$ cat src/rtl/nes_poll_ctrl.sv
// NES gamepad poll sequencer: drives latch and shift clock, samples the active-low serial
// line and publishes an active-high button word after every complete 8-bit read.
module nes_poll_ctrl #(
    parameter int LATCH_CYCLES  = 768,
    parameter int HALF_PERIOD   = 384,
    parameter int POLL_INTERVAL = 16384
) (
    input  logic       clk,
    input  logic       rst,
    input  logic       start_i,
    input  logic       auto_en_i,
    input  logic       nes_data_i,
    output logic       nes_latch_o,
    output logic       nes_clk_o,
    output logic [7:0] buttons_o,
    output logic       valid_o,
    output logic       busy_o
);

    localparam int PHASE_MAX = (LATCH_CYCLES > HALF_PERIOD) ? LATCH_CYCLES : HALF_PERIOD;
    localparam int PHASE_W   = $clog2(PHASE_MAX) + 1;
    localparam int IDLE_W    = $clog2(POLL_INTERVAL) + 1;

    localparam logic [PHASE_W-1:0] LATCH_LAST = PHASE_W'(LATCH_CYCLES - 1);
    localparam logic [PHASE_W-1:0] HALF_LAST  = PHASE_W'(HALF_PERIOD - 1);
    localparam logic [IDLE_W-1:0]  IDLE_LAST  = IDLE_W'(POLL_INTERVAL - 1);

    typedef enum logic [2:0] {
        IDLE  = 3'd0,
        LATCH = 3'd1,
        LOW   = 3'd2,
        HIGH  = 3'd3,
        DONE  = 3'd4
    } state_t;

    state_t              state_reg, state_next;
    logic [PHASE_W-1:0]  phase_reg, phase_next;
    logic [IDLE_W-1:0]   idle_cnt_reg, idle_cnt_next;
    logic [2:0]          bit_idx_reg, bit_idx_next;
    logic [7:0]          shift_reg;
    logic [7:0]          sampled;
    logic                sample_en;
    logic                auto_fire;

    logic                latch_reg;
    logic                sclk_reg;
    logic [7:0]          buttons_reg;
    logic                valid_reg;
    logic                busy_reg;

    assign auto_fire = auto_en_i && (idle_cnt_reg == IDLE_LAST);

    // The word as it will look after this cycle's sample, so the final bit can be
    // published in the same cycle DONE is entered.
    genvar gi;
    generate
        for (gi = 0; gi < 8; gi++) begin : g_sample
            assign sampled[gi] = (sample_en && (bit_idx_reg == 3'(gi))) ? ~nes_data_i
                                                                         : shift_reg[gi];
        end
    endgenerate

    always_ff @(posedge clk) begin
        if (rst) begin
            state_reg    <= IDLE;
            phase_reg    <= '0;
            idle_cnt_reg <= '0;
            bit_idx_reg  <= '0;
            shift_reg    <= '0;
        end else begin
            state_reg    <= state_next;
            phase_reg    <= phase_next;
            idle_cnt_reg <= idle_cnt_next;
            bit_idx_reg  <= bit_idx_next;
            shift_reg    <= sampled;
        end
    end

    always_comb begin
        state_next    = state_reg;
        phase_next    = phase_reg;
        idle_cnt_next = idle_cnt_reg;
        bit_idx_next  = bit_idx_reg;
        sample_en     = 1'b0;
        case (state_reg)
            IDLE: begin
                phase_next    = '0;
                bit_idx_next  = '0;
                idle_cnt_next = auto_en_i ? (idle_cnt_reg + IDLE_W'(1)) : '0;
                if (start_i || auto_fire) begin
                    state_next    = LATCH;
                    idle_cnt_next = '0;
                end
            end
            LATCH: begin
                if (phase_reg == LATCH_LAST) begin
                    state_next   = LOW;
                    phase_next   = '0;
                    bit_idx_next = '0;
                end else begin
                    phase_next = phase_reg + PHASE_W'(1);
                end
            end
            LOW: begin
                if (phase_reg == HALF_LAST) begin
                    sample_en  = 1'b1;
                    phase_next = '0;
                    if (bit_idx_reg == 3'd7) begin
                        state_next = DONE;
                    end else begin
                        state_next   = HIGH;
                        bit_idx_next = bit_idx_reg + 3'd1;
                    end
                end else begin
                    phase_next = phase_reg + PHASE_W'(1);
                end
            end
            HIGH: begin
                if (phase_reg == HALF_LAST) begin
                    state_next = LOW;
                    phase_next = '0;
                end else begin
                    phase_next = phase_reg + PHASE_W'(1);
                end
            end
            DONE: begin
                state_next    = IDLE;
                phase_next    = '0;
                idle_cnt_next = '0;
            end
            default: begin
                state_next    = IDLE;
                phase_next    = '0;
                idle_cnt_next = '0;
                bit_idx_next  = '0;
            end
        endcase
    end

    // Outputs are registered from the next state so they line up with the state they describe.
    always_ff @(posedge clk) begin
        if (rst) begin
            latch_reg   <= 1'b0;
            sclk_reg    <= 1'b0;
            buttons_reg <= 8'h00;
            valid_reg   <= 1'b0;
            busy_reg    <= 1'b0;
        end else begin
            latch_reg   <= (state_next == LATCH);
            sclk_reg    <= (state_next == HIGH);
            valid_reg   <= (state_next == DONE);
            busy_reg    <= (state_next != IDLE);
            buttons_reg <= (state_next == DONE) ? sampled : buttons_reg;
        end
    end

    assign nes_latch_o = latch_reg;
    assign nes_clk_o   = sclk_reg;
    assign buttons_o   = buttons_reg;
    assign valid_o     = valid_reg;
    assign busy_o      = busy_reg;

endmodule

$ cat config.mk
export PLATFORM = ihp-sg13g2
export DESIGN_NAME = nes_poll_ctrl
export DESIGN_NICKNAME = d
export VERILOG_FILES = /design/src/rtl/nes_poll_ctrl.sv
export SDC_FILE = /design/constraint.sdc
export NUM_CORES = 1
export LEC_CHECK = 0
export BUFFER_PORTS_ARGS = -buffer_cell sg13g2_buf_2
export CELL_PAD_IN_SITES_DETAIL_PLACEMENT = 0
export CELL_PAD_IN_SITES_GLOBAL_PLACEMENT = 1
export CORE_ASPECT_RATIO = 1.2
export CORE_MARGIN = 24
export CORE_UTILIZATION = 31
export CTS_CLUSTER_DIAMETER = 60
export DETAILED_ROUTE_END_ITERATION = 12
export PLACE_DENSITY_LB_ADDON = 0.1
export SYNTH_ARGS = -nofsm -noshare
export SYNTH_HDL_FRONTEND = slang
export SYNTH_SLANG_ARGS = --single-unit
$ cat constraint.sdc
create_clock -name clk -period 2.4 [get_ports clk]
set_input_delay 0.12 -clock clk [delete_from_list [all_inputs] [get_ports clk]]
set_output_delay 0.12 -clock clk [all_outputs]
set_load 0.01 [all_outputs]
After elaboration in Yosys (flattened, before gate mapping)
Index checks and enable logic that the tools add are counted.

Flip-flop bits (word level): 52. Input port bits: 5. Output and inout port bits: 12. Word-level logic and storage cells: 78.

Add/subtract/negate cells: 3. Equality and inequality tests: 20. Mux-type cells: 26. Bitwise gates (word level): 2. Reduce and logical (&&, ||, !) cells: 17.

Operators with widths (count): $mux W15 (2); $pmux W15 S2 (1); $mux W3 (8); $mux W11 (2); $pmux W11 S2 (1); $eq A3 B3 Y1 const B (6); $add A15 B1 Y15 const B (1); $eq A15 B14 Y1 const B (1); $eq A3 B2 Y1 const B (5); $pmux W3 S4 (1); $add A11 B1 Y11 const B (1); $eq A11 B10 Y1 const B (1); $eq A11 B9 Y1 const B (1); $mux W1 (10); $eq A3 B1 Y1 const B (3); $logic_and A1 B1 Y1 (9); $pmux W3 S3 (1); $logic_not A3 Y1 (2); $ne A2 B2 Y1 const B (3); $reduce_and A4 Y1 (1); $reduce_or A2 Y1 (2); $add A3 B1 Y3 const B (1); $reduce_bool A3 Y1 (1); $reduce_or A3 Y1 (1); other kinds (2) (3).

Logic depth before layout (Yosys ltp)
Gate-level depths: netlist of run 1.

Word-level depth: 6. Mapped depth: 7. Mapped depth without buffers: 5.

Worst setup path before layout of run 1
No wires, ideal clock.

Path type: flip-flop to flip-flop. From: reg phase_reg[0]. To: reg state_reg[0]. Library setup time: 0.129 ns. Arrival time: 1.002 ns. Required time: 2.271 ns. Setup slack: 1.269 ns. Stages on the path, launching flop included: 6. Buffers on the path: 0. Clock period less this slack: 1.131 ns. Path through: dfrbpq_1 > nand4_1 > nor4_1 > mux2_1 > nand2_1 > a21oi_1.

Word-level cells in the longest chain between the ends: 3. Elaborated cells between the ends (all ways): 6. Those cells by class: eq/ne: 2; mux: 4.

RTL lines: from (decl) (RTL line 37) `logic [PHASE_W-1:0] phase_reg, phase_next;`; from (signal assigned) (RTL line 72) `phase_reg <= phase_next;`; $eq A11 B9 Y1 / $eq A11 B10 Y1 (equally long branches) (RTL line 105, 119, 96); $mux W3, on equally long branches (RTL line 119, 105, 96); $pmux W3 S4 * (RTL line 85) `case (state_reg)`; to (signal assigned) (RTL line 71) `state_reg <= state_next;`; to (decl) (RTL line 36) `state_t state_reg, state_next;`.

Mark *: on every way between the ends. The rest lies on a longest branch, timed or not. A chain may end at the register's enable or synchronous reset.

Final worst setup path of run 1
From: reg phase_reg[0]. To: reg buttons_reg[6] (netlist: buttons_o[6]).

Word-level cells in the longest chain between the ends: 5. Elaborated cells between the ends (all ways): 11. Those cells by class: eq/ne: 3; mux: 7; reduce/logical: 1.

RTL lines: branches (longest 5 deep; another with $eq A11 B9 Y1); to (signal assigned) (RTL line 153) `buttons_reg <= (state_next == DONE) ? sampled : buttons_reg;`; to (decl) (RTL line 47) `logic [7:0] buttons_reg;`.

Several ways; the timed one is not identified.

==> flow_results.org, run 1 <==
** Synthesis
- Library cell with the largest summed area after synthesis :: sg13g2_dfrbpq_1
- By area, the combinational part of the netlist is dominated by simple AND/OR/NAND/NOR gates.
- The synthesized netlist devotes 9.18% of its cell area to compound gates.
- Post-synthesis share of cell area spent on and, or, nand and nor gates :: 28.6%
- In the post-synthesis netlist, the biggest area contributors are sg13g2_dfrbpq_1 52%, sg13g2_nor2_1 5.3%, sg13g2_a21oi_1 4.6%, sg13g2_nand2_1 4.0%, sg13g2_nor3_1 3.7%.
- Mux cell area share after synthesis :: 1.55%
- Total standard cell area after synthesis :: 0.00468 mm²
- Synthesis instantiated 33 different standard cells from the library.
- The synthesized netlist devotes 4.96% of its cell area to XOR and XNOR gates.
- Among all flip-flop cells after synthesis, the most frequent one is sg13g2_dfrbpq_1.
- A synthesized cell averages 16.3 µm².
- Count of yosys warnings during synthesis :: 1
- Number of flip-flops and latches in the synthesized netlist :: 50
- Yosys top cell area share :: 52.3%
- Summing the sequential cell areas from Yosys gives 52.3% of the chip area.
- Cell count after synthesis :: 288

** Clock network
- Maximum level of the CTS H-tree :: 3
- The clock reaches the later pin of the worst-skew pair after 240 ps.
- TritonCTS clock tree :: built
- Clock tree synthesis inserted a total of 9 buffers.
- Max clock buf depth :: 2
- CTS Sinks :: 50
- Clk pin slew, worst setup/hold paths :: 50 ps
- Resized Gates After CTS :: 0
- In this run, post-CTS hold repair placed 0 buffers.
- Root Driver :: sg13g2_buf_4
- Number of buffers inserted to repair setup after CTS :: 0

** Detailed routing
- After detailed routing, the average wire length per cell comes to 22.0 µm.
- In this run the remaining antenna-violating nets after routing total 0.
- The routed layout has 2041 vias.
- The first routing iteration left 76 violations.
- Drt total wl :: 8.11 mm
- Drt via density :: 5.53
- Residual DRC count :: 0
- The first detailed-routing pass ran for 4 iterations.

** Final layout
- Ant diodes :: 0
- Sequential Area :: 0.00245 mm²
- Post-layout instance count excluding filler cells :: 369
- Cells with a size suffix above 1 make up 8.67% of the layout.
- After filler insertion, the fill cell instance count of the layout stands at 955.
- Layout-stage area growth over the synthesis result :: 14.2%
- The register with the most flip-flops in the layout has 15 of them.
- Area used by multi-input combinational logic :: 0.00207 mm²
- The net count of the finished layout is 370.

** Critical path
- STA classifies the critical path endpoint as a register.
- Worst reg-to-reg path cell count :: 6
- Of all nets on the critical path, the largest fanout is 7.
- Worst EP arrival :: 1580 ps
- R2R Path End :: buttons_o[6]$_SDFFE_PP0P_
- WS Path Type :: register to register
- Critical Path Start Type :: register
- STA puts the critical path data required time at 2520 ps.
- FF-to-FF setup slack :: 940 ps
- In this run the critical register-to-register path is launched from phase_reg[0]$_SDFF_PP0_.

** GRT
- Summed over all layers, the global routing overflow is 0.
- The first global-routing pass estimated 13.7 mm of wire.
- Aggregate global-route resource usage :: 4.09%
- The initial antenna violation count was 0.
- Via count of the first global-routing pass :: 2150
- Pin count of the biggest net entering global routing :: 9

** Floorplanning
- # rows :: 34
- Die extent in x :: 160 µm
- Top-level port count :: 17
- Area enclosed by the die boundary :: 0.0293 mm²
- Die Y-Extent :: 183 µm
- The core region is 0.0144 mm².
- The flow inserted 0 tap cells.
- Initial core utilization :: 32.6%

** Worst hold path
- Worst min-delay path endpoint :: idle_cnt_reg[0]$_SDFFE_PP0N_
- Worst Hold Depth :: 2
- The path class of the tightest hold or removal check is primary input to register.
- In this run the most critical hold path is launched from rst.

** Power and ir drop
- Total leakage power :: 571 nW
- Post-layout total power :: 1.53 mW
- Maximum ir drop on the vdd rail :: 3.22 mV
- In this run the power density over the cells is 285 mW/mm².

** Flow run
- Count of maximum capacitance violations :: 0

** Timing
- Setup violations remaining at the end of the flow were counted as 0.
- In the final timing run, aggregate negative setup slack is 0 ps.
- Transition time at the pin with the least slew margin :: 397 ps
- Pins Over Slew Limit :: 0
- Setup repair after global routing left no endpoint under its margin.
- For the final database, setup skew stands at 5.69 ps.
- Peak Freq :: 0.685 GHz
- The number of hold violations in the final report was 0.
- After layout, the minimum clock period comes to 1460 ps.
- The final critical path takes up 60.9% of the cycle.
- Headroom to the max-slew limit came out at 84.2%.
- The number of max-fanout violations in the final report came to 0.

** Place
- Detailed placement finished with a half-perimeter wire length of 6.13 mm.
- Port bufs :: 16
- # placed instances :: 354
- The congestion estimate from routability-driven global placement came to 0.467.

** Outcome
- Result of the run :: complete, no violations
## through the flow
| stage | cell area [µm²] | util [%] | hold WS, ps | setup WS [ps] |
|---|---|---|---|---|
| floorplan | 5040 | - | 275 | 1270 |
| global placement | 5180 | 36.1 | 276 | 962 |
| detailed placement | 5180 | 36.1 | 282 | 926 |
| CTS | 5350 | 37.2 | 16.2 | 904 |
| global route | 5350 | 37.2 | 1.68 | 808 |
| finish | 5350 | 37.2 | 23.3 | 939 |
## how the worst max path moves through the flow
stage / startpoint / endpoint / slack, ps
6_report: phase_reg[0]$_SDFF_PP0_ / buttons_o[6]$_SDFFE_PP0P_ / 940
5_1_grt: phase_reg[0]$_SDFF_PP0_ / buttons_o[6]$_SDFFE_PP0P_ / 810
4_1_cts: phase_reg[0]$_SDFF_PP0_ / buttons_o[6]$_SDFFE_PP0P_ / 900
3_5_place_dp: phase_reg[0]$_SDFF_PP0_ / buttons_o[6]$_SDFFE_PP0P_ / 930
3_3_place_gp: phase_reg[0]$_SDFF_PP0_ / buttons_o[6]$_SDFFE_PP0P_ / 960
2_1_floorplan: phase_reg[0]$_SDFF_PP0_ / state_reg[0]$_SDFF_PP0_ / 1270
## report_power, final
group / internal, mW / switching (mW)
sequential: 1.13 / 0.00311
clock: 0.146 / 0.200
combinational: 0.0136 / 0.0353
## per-layer routing
metal	wire length, µm	global-route usage [%]
Metal4	99	0
Metal3	3400	6.15
Metal5	0	0
Metal2	4610	10.7
## synth_stat cells, types with 5 or more instances
cell type        count
sg13g2_o21ai_1      16
sg13g2_buf_1         8
sg13g2_nand4_1       7
sg13g2_nor3_1       19
sg13g2_nor4_1        7
sg13g2_nor2b_1      10
sg13g2_nand2_1      26
sg13g2_dfrbpq_1     50
sg13g2_nand2b_1      8
sg13g2_inv_1        11
sg13g2_xor2_1        6
sg13g2_nor2_1       34
sg13g2_xnor2_1      10
sg13g2_and3_1        5
sg13g2_nand3_1      16
sg13g2_a21oi_1      24
## logic make-up (layout without fill, tap and decap cells)
| logic type | count (synthesis) | in the layout |
|---|---|---|
| AO/OA/AOI/OAI | 45 | 45 |
| XOR/XNOR | 16 | 16 |
| buffers and inverters | 23 | 55 |
| flip-flops | 50 | 50 |
| multiplexers | 4 | 4 |
| other | 1 | 50 |
| AND/OR/NAND/NOR | 149 | 149 |
## critical path: stages, from the launching register on
cell and delay [ps]:
sg13g2_dfrbpq_1 240, sg13g2_nand4_1 270, sg13g2_or2_2 220, sg13g2_or3_2 220
sg13g2_buf_1 150, sg13g2_or3_1 170, sg13g2_a21oi_1 70
## cells in the final DEF, fill, tap and decap left out, types with 9 or more instances in the layout
cell and instances:
sg13g2_a21oi_1 24, sg13g2_buf_4 9, sg13g2_buf_2 16, sg13g2_o21ai_1 16
sg13g2_tiehi 50, sg13g2_nor3_1 19, sg13g2_buf_1 13, sg13g2_dfrbpq_1 50
sg13g2_xnor2_1 10, sg13g2_nor2b_1 10, sg13g2_inv_1 17, sg13g2_nand3_1 16
sg13g2_nor2_1 34, sg13g2_nand2_1 26
## layout make-up
class / count / area share [%]
tie cells: 50 / 6.79
flip-flops and latches: 50 / 45.8
multi-input cells: 214 / 38.8
clock buffers: 9 / 2.44
clock inverters: 6 / 0.611
repair buffers: 29 / 4.48
inverters: 11 / 1.12
(Power assumes the default switching activity.)
==> inputs of run 2 (changes only) <==
- ABC_AREA: not set -> 1
- clock period: 2.4 -> 1.5 ns (I/O delays scaled with it)
==> run 2 against run 1 <==
Clock power rose by 53%. Cell area fell by 1.8%. Global-route usage fell by 0.24 points. Critical path depth rose by 5. Largest cell class unchanged. Combinational power rose to 3.3 times the previous value. Core utilization rose by 1.6 points. Non-clock buffer count rose by 14. First-iteration DRC count rose by 38%. Sequential cell count did not move.
==> flow_results.org, run 2 <==
** Synthesis
- The number of synthesized register bits came to 50 (unchanged).
- Avg Synthesized Cell Area :: 15.4 µm² (-5.5%)
- Dominant cells by area after synthesis :: sg13g2_dfrbpq_1 56%, sg13g2_nor2_1 8.9%, sg13g2_nand2_1 6.1%, sg13g2_a21oi_1 5.2%, sg13g2_nor3_1 4.5%
- Most frequently used cell type in the post-synthesis netlist :: sg13g2_nor2_1
- Leading post-synthesis cells by instance count :: 54 x sg13g2_nor2_1, 50 x sg13g2_dfrbpq_1, 37 x sg13g2_nand2_1
- Sequential-to-total area share from yosys stat :: 55.8% (+3.5 points)
- Library cell with the largest summed area after synthesis :: sg13g2_dfrbpq_1
- Total standard cell area after synthesis :: 0.00439 mm² (-6.2%)
- Yosys top cell area share :: 55.8% (+3.5 points)
- The count of unique library cells instantiated by Yosys came to 30 (-9.1%).
- For this run, the leading register cell type out of synthesis is sg13g2_dfrbpq_1.
- The total number of yosys warnings is 1 (unchanged).
- Cell count after synthesis :: 286 (-0.69%)

** Timing
- Setup violations, final :: 0 (unchanged)
- The number of max-fanout violations in the final report was 0 (unchanged).
- The number of hold violations in the final report is 0 (unchanged).
- The largest clock skew in the final design is 6.97 ps (+1.27 ps).
- The minimum period implied by the final worst setup slack was 1360 ps (-95.8 ps).
- The worst slew margin relative to its limit was 91.8% (+7.6 points).
- Peak Freq :: 0.733 GHz (+7.0%)
- Pins Over Slew Limit :: 0 (unchanged)
- The worst-margin pin slew is 207 ps (-190 ps).
- The final setup slack of the worst path came to 135 ps (-804 ps).
- Period utilization :: 91.0% (+30 points)

** Final layout
- Area used by multi-input combinational logic :: 0.00169 mm² (-19%)
- The count of nets after finishing was 389 (+5.1%).
- Fraction of final layout cells sized beyond drive strength 1 :: 13.7% (+5.0 points)
- Filler Cells Inserted :: 895 (-6.3%)
- The area occupied by registers was 0.00245 mm² (+0.22%).
- The flip-flop count of the largest register after layout was 15 (unchanged).
- The count of placed standard cells in the final layout, fillers left out came to 388 (+5.1%).
- Leaving out fill and tap cells, the most frequent cell in the layout is sg13g2_nor2_1.
- Layout-stage area growth over the synthesis result :: 19.6%
- Highest-count cells in the layout ignoring fill and taps :: 52 x sg13g2_nor2_1, 50 x sg13g2_tiehi, 47 x sg13g2_dfrbpq_1
- The number of antenna repair diodes was 0 (unchanged).

** Critical path
- WS Path Type :: register to register
- The critical path starts at phase_reg[0]$_SDFF_PP0_.
- The required time of the worst setup path was 1610 ps (-910 ps).
- The cell family contributing the most delay on the critical path is simple AND/OR/NAND/NOR gates.
- FF-to-FF setup slack :: 140 ps (-800 ps)
- The number of cell instances on the worst register-to-register path is 11 (+5).
- Worst EP arrival :: 1480 ps (-100 ps)
- Reg2reg start :: phase_reg[0]$_SDFF_PP0_
- The largest fanout on the critical path came to 6 (-1).
- The number of stages on the worst setup path came to 11 (+5).
- The largest individual stage delay along the critical path comes from the cell sg13g2_dfrbpq_2.
- Count of buffering cells on the critical path with inverters included :: 2 (+1)
- The endpoint identified for the worst register-to-register timing path is buttons_o[2]$_SDFFE_PP0P_.
- Endpoint class of the critical path :: register
- The critical path goes through nand2_2, nor3_2, nand3_1, nor2b_2, nand2_2, nor2_2, inv_4, nor2_2, buf_1, o21ai_1, a21oi_1.
- Critical Path Start Type :: register
- Max stage delay on crit path :: 200 ps (-70 ps)
- Critical path endpoint :: buttons_o[2]$_SDFFE_PP0P_

** Power and ir drop
- Maximum ir drop on the vdd rail :: 4.79 mV (+49%)
- Internal cell power :: 2.11 mW (+64%)
- Net load switching power :: 0.419 mW (+76%)
- The part of the total power dissipated in sequential elements is 72.7% (-1.4 points).
- The power density over cell area is 482 mW/mm² (+69%).
- The total leakage power is 526 nW (-7.8%).
- The share of power burned in the clock network was 20.9% (-1.8 points).
- The share of total power consumed by net switching is 16.5% (+0.95 points).
- Share of power burned in combinational logic :: 6.4% (+3.2 points)

** Floorplanning
- Die Y-Extent :: 178 µm (-2.3%)
- The number of top-level design ports came to 17 (unchanged).
- Die extent in x :: 157 µm (-2.2%)
- The number of tap cells added at floorplan came to 0 (unchanged).
- The area of the die came to 0.0279 mm² (-4.5%).
- The starting utilization of the core area came to 32.5% (-0.12 points).
- Core Footprint :: 0.0135 mm² (-5.9%)
- The row count came to 33 (-2.9%).

** Clock network
- Number of buffers added to fix hold violations after cts :: 0 (unchanged)
- The depth of the CTS H-tree came to 3 (unchanged).
- The tree is rooted in a sg13g2_buf_4.
- TritonCTS built the clock tree.
- CTS Sinks :: 50 (unchanged)
- Clk pin slew, worst setup/hold paths :: 50 ps (about the same)
- The maximum number of buffers from clock root to sink was 2 (unchanged).
- The number of buffers created by CTS was 9 (unchanged).
- The later-pin clock latency in the skew report was 240 ps (about the same).

** Outcome
- Result of the run :: complete, no violations

** GRT
- Pin count of the biggest net entering global routing :: 9 (unchanged)
- Initial antenna violation count :: 0 (unchanged)
- The aggregate global routing overflow was 0 (unchanged).
- Global-route wire length before repair :: 11.7 mm (-15%)
- The global routing usage on Metal2 is 10.2% (-0.51 points).
- Aggregate global-route resource usage :: 3.85% (-0.24 points)
- The routing usage on Metal3 was 5.69% (-0.46 points).
- Metal4 capacity usage during global routing :: 0% (unchanged)
- Busiest layer in global routing :: Metal2
- The number of global-route vias before repair was 1946 (-9.5%).

** Flow run
- Count of maximum capacitance violations :: 0 (unchanged)

** Detailed routing
- Wirelength per Cell :: 18.7 µm (-15%)
- The total detailed-routing wirelength was 7.24 mm (-11%).
- The first-iteration detailed-routing DRC count is 105 (+38%).
- Overall via count from detail_route :: 1933 (-5.3%)
- The number of nets with antenna violations after routing is 0 (unchanged).
- The detailed-routing iteration count for the pre-antenna-repair pass is 4 (unchanged).
- Drt via density :: 4.98 (-9.9%)
- The post-detailed-route DRC marker count came to 0 (unchanged).

** Place
- Post-detailed-placement half-perimeter wirelength :: 5.48 mm (-11%)
- Worst Setup Slack post-DPL :: 89.3 ps (-836 ps)
- The count of input and output buffers was 16 (unchanged).
- The cell count after placement came to 359 (+1.4%).
- The placer's final routability congestion estimate was 0.449 (-3.8%).

** Worst hold path
- The min-delay analysis places its worst path in the category primary input to register.
[run 2: cell types whose count changed in the layout (fill, tap and decap cells not counted), sizes merged, moves of 5 or more]
cell   before  now
inv        17   43
nor2       36   61
buf        38   52
nand2      26   40
xnor2      10    1
nand3      16   10
nor2b      10    4
o21ai      16   10
and3        5    0
nand4       7    2
nor4        8    3
xor2        6    1
[run 2: cells by family (layout without fill, tap and decap cells)]
group,count (synthesis),in the layout,synth area share [%]
flip-flops,50,50,55.8
AO/OA/AOI/OAI,39,39,8.47
buffers and inverters,42,95,6.36
AND/OR/NAND/NOR,152,152,28.6
other,1,50,0.165
XOR/XNOR,2,2,0.661
[run 2: area by class of cell]
cell class,count,area share [%]
sequential,50,46.7
multi-input combinational,193,32.1
timing repair buffer,43,6.98
tie,50,6.91
inverter,37,4.18
clock buffer,9,2.49
clock inverter,6,0.622
[run 2: per-stage QoR]
stage / utilization (%) / area [µm²] / hold slack [ps] / power (mW) / setup TNS (ps)
after floorplan: - / 4750 / 128 / 1.97 / 0
after global placement: 36.5 / 4940 / 269 / 2.03 / 0
after detailed placement: 36.5 / 4940 / 274 / 2.03 / 0
after CTS: 37.7 / 5100 / 15.0 / 2.57 / 0
after global routing: 38.8 / 5250 / 10.5 / 2.65 / -6.26
final: 38.8 / 5250 / 26.8 / 2.53 / 0
[run 2: worst min path at each step]
stage	cells after the start	endpoint	startpoint	slack [ps]
2_1_floorplan	1	busy_o$_SDFF_PP0_	rst	130
3_3_place_gp	1	phase_reg[0]$_SDFF_PP0_	phase_reg[0]$_SDFF_PP0_	270
3_5_place_dp	1	phase_reg[0]$_SDFF_PP0_	phase_reg[0]$_SDFF_PP0_	270
4_1_cts	2	state_reg[2]$_SDFF_PP0_	rst	10
5_1_grt	2	state_reg[2]$_SDFF_PP0_	rst	10
6_report	2	state_reg[2]$_SDFF_PP0_	rst	30
[run 2: layer usage]
| layer | up-vias | routed length, µm |
|---|---|---|
| Metal2 | 797 | 4080 |
| Metal1 | 1106 | - |
| Metal3 | 28 | 2970 |
| Metal4 | 2 | 192 |
| Metal5 | - | 1 |
[run 2: repair_timing]
item / in CTS / in global routing
hold endpoints to repair: 0 / 0
setup endpoints to repair: 0 / 17
setup buffers: 0 / 14
resized for setup: 0 / 13
[run 2: power by group through the flow]
| stage | sequential [mW] | combinational (mW) | clock (mW) |
|---|---|---|---|
| detailed placement | 1.87 | 0.160 | 0 |
| global placement | 1.87 | 0.162 | 0 |
| floorplan | 1.87 | 0.105 | 0 |
| CTS | 1.84 | 0.161 | 0.567 |
| global route | 1.84 | 0.189 | 0.616 |
| finish | 1.84 | 0.161 | 0.531 |
==> inputs of run 3 (changes only) <==
- clock period: 1.5 -> 1.1 ns (I/O delays scaled with it)
==> run 3 against run 2 <==
The run now ends with setup timing unresolved. Critical path depth increased by 2. Global-route usage increased by 0.23 points. Sequential share of layout area decreased by 7.2 points. Setup slack got worse by 350 ps. Clock skew decreased by 0.54 ps. Worst hold slack improved by 9.2 ps. Power increased by 42%. Sequential cell count unchanged. Cell area increased by 19%. Core utilization increased by 7.2 points. Register-to-register slack got worse by 350 ps. Critical path type unchanged.
==> flow_results.org, run 3 (same netlist as run 2, synthesis figures left out) <==
** Final layout
- Leading cell type in the layout, fill and taps excluded :: sg13g2_buf_1
- The count of nets after finishing is 459 (+18%).
- The library cells used most frequently in the layout, excluding fill and tap cells, are 79 x sg13g2_buf_1, 50 x sg13g2_tiehi, 43 x sg13g2_dfrbpq_1.
- Number of flip-flops in the largest register :: 15 (unchanged)
- Filler Cells Inserted :: 881 (-1.6%)
- From synthesis to final layout, the design area changed by 41.7%.
- The count of placed standard cells in the final layout, fillers left out was 458 (+18%).
- Fraction of final layout cells sized beyond drive strength 1 :: 31.7% (+18 points)
- The number of antenna repair diodes came to 0 (unchanged).

** Critical path
- R2R Path End :: bit_idx_reg[0]$_SDFFE_PP0P_
- The slack of the worst reg-to-reg path was -220 ps (-350 ps).
- WS Path Type :: register to register
- STA classifies the critical path endpoint as a register.
- Maximum fanout count along the critical path :: 4 (-2)
- The arrival time of data at the critical path endpoint is 1440 ps (-40 ps).
- The required time of the worst setup path is 1220 ps (-390 ps).
- Cells along the critical path :: inv_8, nor3_2, nand3_1, nor2b_2, buf_1, nand3_1, nand3_1, nand2_2, nand2_2, nand2_2, inv_2, nor2_2, nor2_2
- The worst register-to-register path begins at phase_reg[2]$_SDFF_PP0_.
- Worst reg-to-reg path cell count :: 13 (+2)
- The maximum single-stage delay on the critical path was 230 ps (+30 ps).
- Critical Path Slowest Stage Cell :: sg13g2_dfrbpq_2
- The worst setup path is launched from a register.

** Place
- Final weighted congestion of routability-driven global placement :: 0.463 (+3.1%)
- The setup slack after placement is -222 ps (-311 ps).
- Port bufs :: 16 (unchanged)
- # placed instances :: 427 (+19%)
- The detailed placer's ending HPWL came to 5.94 mm (+8.4%).

** Detailed routing
- The number of nets with antenna violations after routing came to 0 (unchanged).
- Sum of Metal4 wire segment lengths after detailed routing :: 34 µm (-82%)
- Metal3 routed WL :: 3.33 mm (+12%)
- The via total after detailed routing is 2130 (+10%).
- Residual DRC count :: 0 (unchanged)
- The wire length on Metal2 was 4.56 mm (+12%).
- First-pass DRT Iterations :: 4 (unchanged)
- Drt total wl :: 7.93 mm (+9.4%)
- The first-iteration detailed-routing DRC count is 59 (-44%).
- The average wire per cell in the routed design is 17.3 µm (-7.3%).
- The via density per instance was 4.65 (-6.7%).

** Timing
- The final max-slew violation count is 0 (unchanged).
- Max Clock Skew :: 6.42 ps (-0.545 ps)
- Transition time at the pin with the least slew margin :: 200 ps (-6.49 ps)
- Period utilization :: 120% (+29 points)
- The minimum period implied by the final worst setup slack was 1320 ps (-46.7 ps).
- Final hold violation count :: 0 (unchanged)
- Max-slew headroom at the worst pin :: 92.0% (+0.26 points)
- Min setup slack post-route :: -218 ps (-353 ps)
- The number of max-fanout violations in the final report is 0 (unchanged).
- Setup violations, final :: 41 (+41)
- The maximum operating frequency was 0.759 GHz (+3.5%).
- Setup repair after global routing missed its margin :: yes

** Floorplanning
- Area enclosed by the die boundary :: 0.0279 mm² (unchanged)
- # rows :: 33 (unchanged)
- Die Y-Extent :: 178 µm (unchanged)
- The horizontal extent of the die came to 157 µm (unchanged).
- Top-level port count :: 17 (unchanged)
- Core Footprint :: 0.0135 mm² (unchanged)
- Initial core utilization :: 32.5% (unchanged)
- Tapcell count :: 0 (unchanged)

** Worst hold path
- For hold timing, the worst endpoint is state_reg[1]$_SDFF_PP0_.
- The min-delay analysis places its worst path in the category primary input to register.
- Origin of the worst min-delay path :: rst
- The number of cells on the worst hold path is 2 (unchanged).

** GRT
- Pin count of the biggest net entering global routing :: 9 (unchanged)
- The global-route usage over all layers is 4.08% (+0.23 points).
- Total gr overflow :: 0 (unchanged)
- Initial antenna violation count :: 0 (unchanged)
- Global-route wire length before repair :: 12.9 mm (+10%)
- Via count of the first global-routing pass :: 2302 (+18%)

** Clock network
- The number of buffers created by CTS was 9 (unchanged).
- Source-to-sink clock delay at the later pin of the worst-skew pair :: 240 ps (about the same)
- Max clock buf depth :: 2 (unchanged)
- The root buffer cell chosen for the clock tree is sg13g2_buf_4.
- The depth of the CTS H-tree is 3 (unchanged).
- Clk pin slew, worst setup/hold paths :: 50 ps (about the same)
- The number of clock sinks came to 50 (unchanged).
- TritonCTS built the clock tree.
- The post-cts hold buffer count is 0 (unchanged).

** Power and ir drop
- The worst vdd rail ir drop is 5.16 mV (+7.7%).
- The total leakage power was 471 nW (-10%).
- Total power per unit cell area :: 577 mW/mm² (+20%)

** Flow run
- The number of maximum-capacitance constraint violations came to 0 (unchanged).

** Outcome
- The final reports fail on setup timing.
- Result of the run :: finished with violations
==> run 3: changes by cell type in the layout (fill, tap and decap cells not counted), moves of 6 or more <==
| cell | previous run | this run |
|---|---|---|
| sg13g2_buf_2 | 17 | 26 |
| sg13g2_nor3_2 | 2 | 19 |
| sg13g2_buf_1 | 24 | 79 |
| sg13g2_a21oi_2 | 1 | 10 |
| sg13g2_nand2_2 | 6 | 20 |
| sg13g2_nor3_1 | 21 | 4 |
| sg13g2_buf_8 | 1 | 7 |
| sg13g2_a21oi_1 | 25 | 16 |
| sg13g2_nor2_2 | 9 | 30 |
| sg13g2_inv_1 | 41 | 32 |
| sg13g2_nand2_1 | 34 | 20 |
| sg13g2_inv_2 | 0 | 9 |
| sg13g2_nor2_1 | 52 | 31 |
==> run 3: repair_timing <==
item                                    CTS  global route
cloned                                    0             0
gates resized for setup                  35            55
pin swaps                                15            14
endpoints found under the hold margin     0             0
endpoints found under the setup margin   46            50
setup buffers                            19             7
==> run 3: metrics by stage <==
| step | util, % | total power, mW | hold WS, ps | setup TNS, ps | area (µm²) |
|---|---|---|---|---|---|
| global placement | 40.8 | 2.82 | 262 | -5240 | 5520 |
| global route | 46.0 | 3.75 | 19.2 | -10460 | 6230 |
| finish | 46.0 | 3.59 | 36.0 | -5360 | 6230 |
| CTS | 44.0 | 3.61 | 15.3 | -5590 | 5950 |
| detailed placement | 40.8 | 2.82 | 266 | -5600 | 5520 |
| floorplan | - | 2.70 | 108 | -2180 | 4800 |
==> run 3: worst max-delay path by stage <==
stage | startpoint | slack (ps) | to | cells after the start
2_1_floorplan | phase_reg[2]$_SDFF_PP0_ | -170 | buttons_o[0]$_SDFFE_PP0P_ | 11
3_3_place_gp | phase_reg[2]$_SDFF_PP0_ | -220 | buttons_o[4]$_SDFFE_PP0P_ | 11
3_5_place_dp | phase_reg[1]$_SDFF_PP0_ | -220 | buttons_o[4]$_SDFFE_PP0P_ | 11
4_1_cts | phase_reg[2]$_SDFF_PP0_ | -190 | buttons_o[3]$_SDFFE_PP0P_ | 12
5_1_grt | phase_reg[2]$_SDFF_PP0_ | -350 | buttons_o[1]$_SDFFE_PP0P_ | 11
6_report | phase_reg[2]$_SDFF_PP0_ | -220 | bit_idx_reg[0]$_SDFFE_PP0P_ | 13
==> run 3: critical path, delay by kind of cell (launching register included) <==
family | cells | cell delay [ps]
buffers and inverters | 3 | 180
and+or+nand+nor | 10 | 790
DFF | 1 | 230
==> run 3: power breakdown <==
group	switching, mW	internal, mW
Combinational	0.201	0.144
Clock	0.421	0.318
Sequential	0.0119	2.50
Total	0.634	2.96
==> run 3: final cells by class <==
type	instances	area (µm²)	area share, %
clock buffers	9	131	2.10
inverters	37	236	3.79
tie cells	50	363	5.83
repair buffers	113	989	15.9
multi-input cells	193	2010	32.3
clock inverters	6	32.7	0.525
flip-flops and latches	50	2460	39.6
==> run 3: routing by layer <==
layer   track usage [%]  vias to the layer above  part of all wire [%]
Metal5                0                        -                     0
Metal4                0                        0                  0.43
Metal1                -                     1253                     -
Metal3             6.36                        6                    42
Metal2             10.4                      871                    58
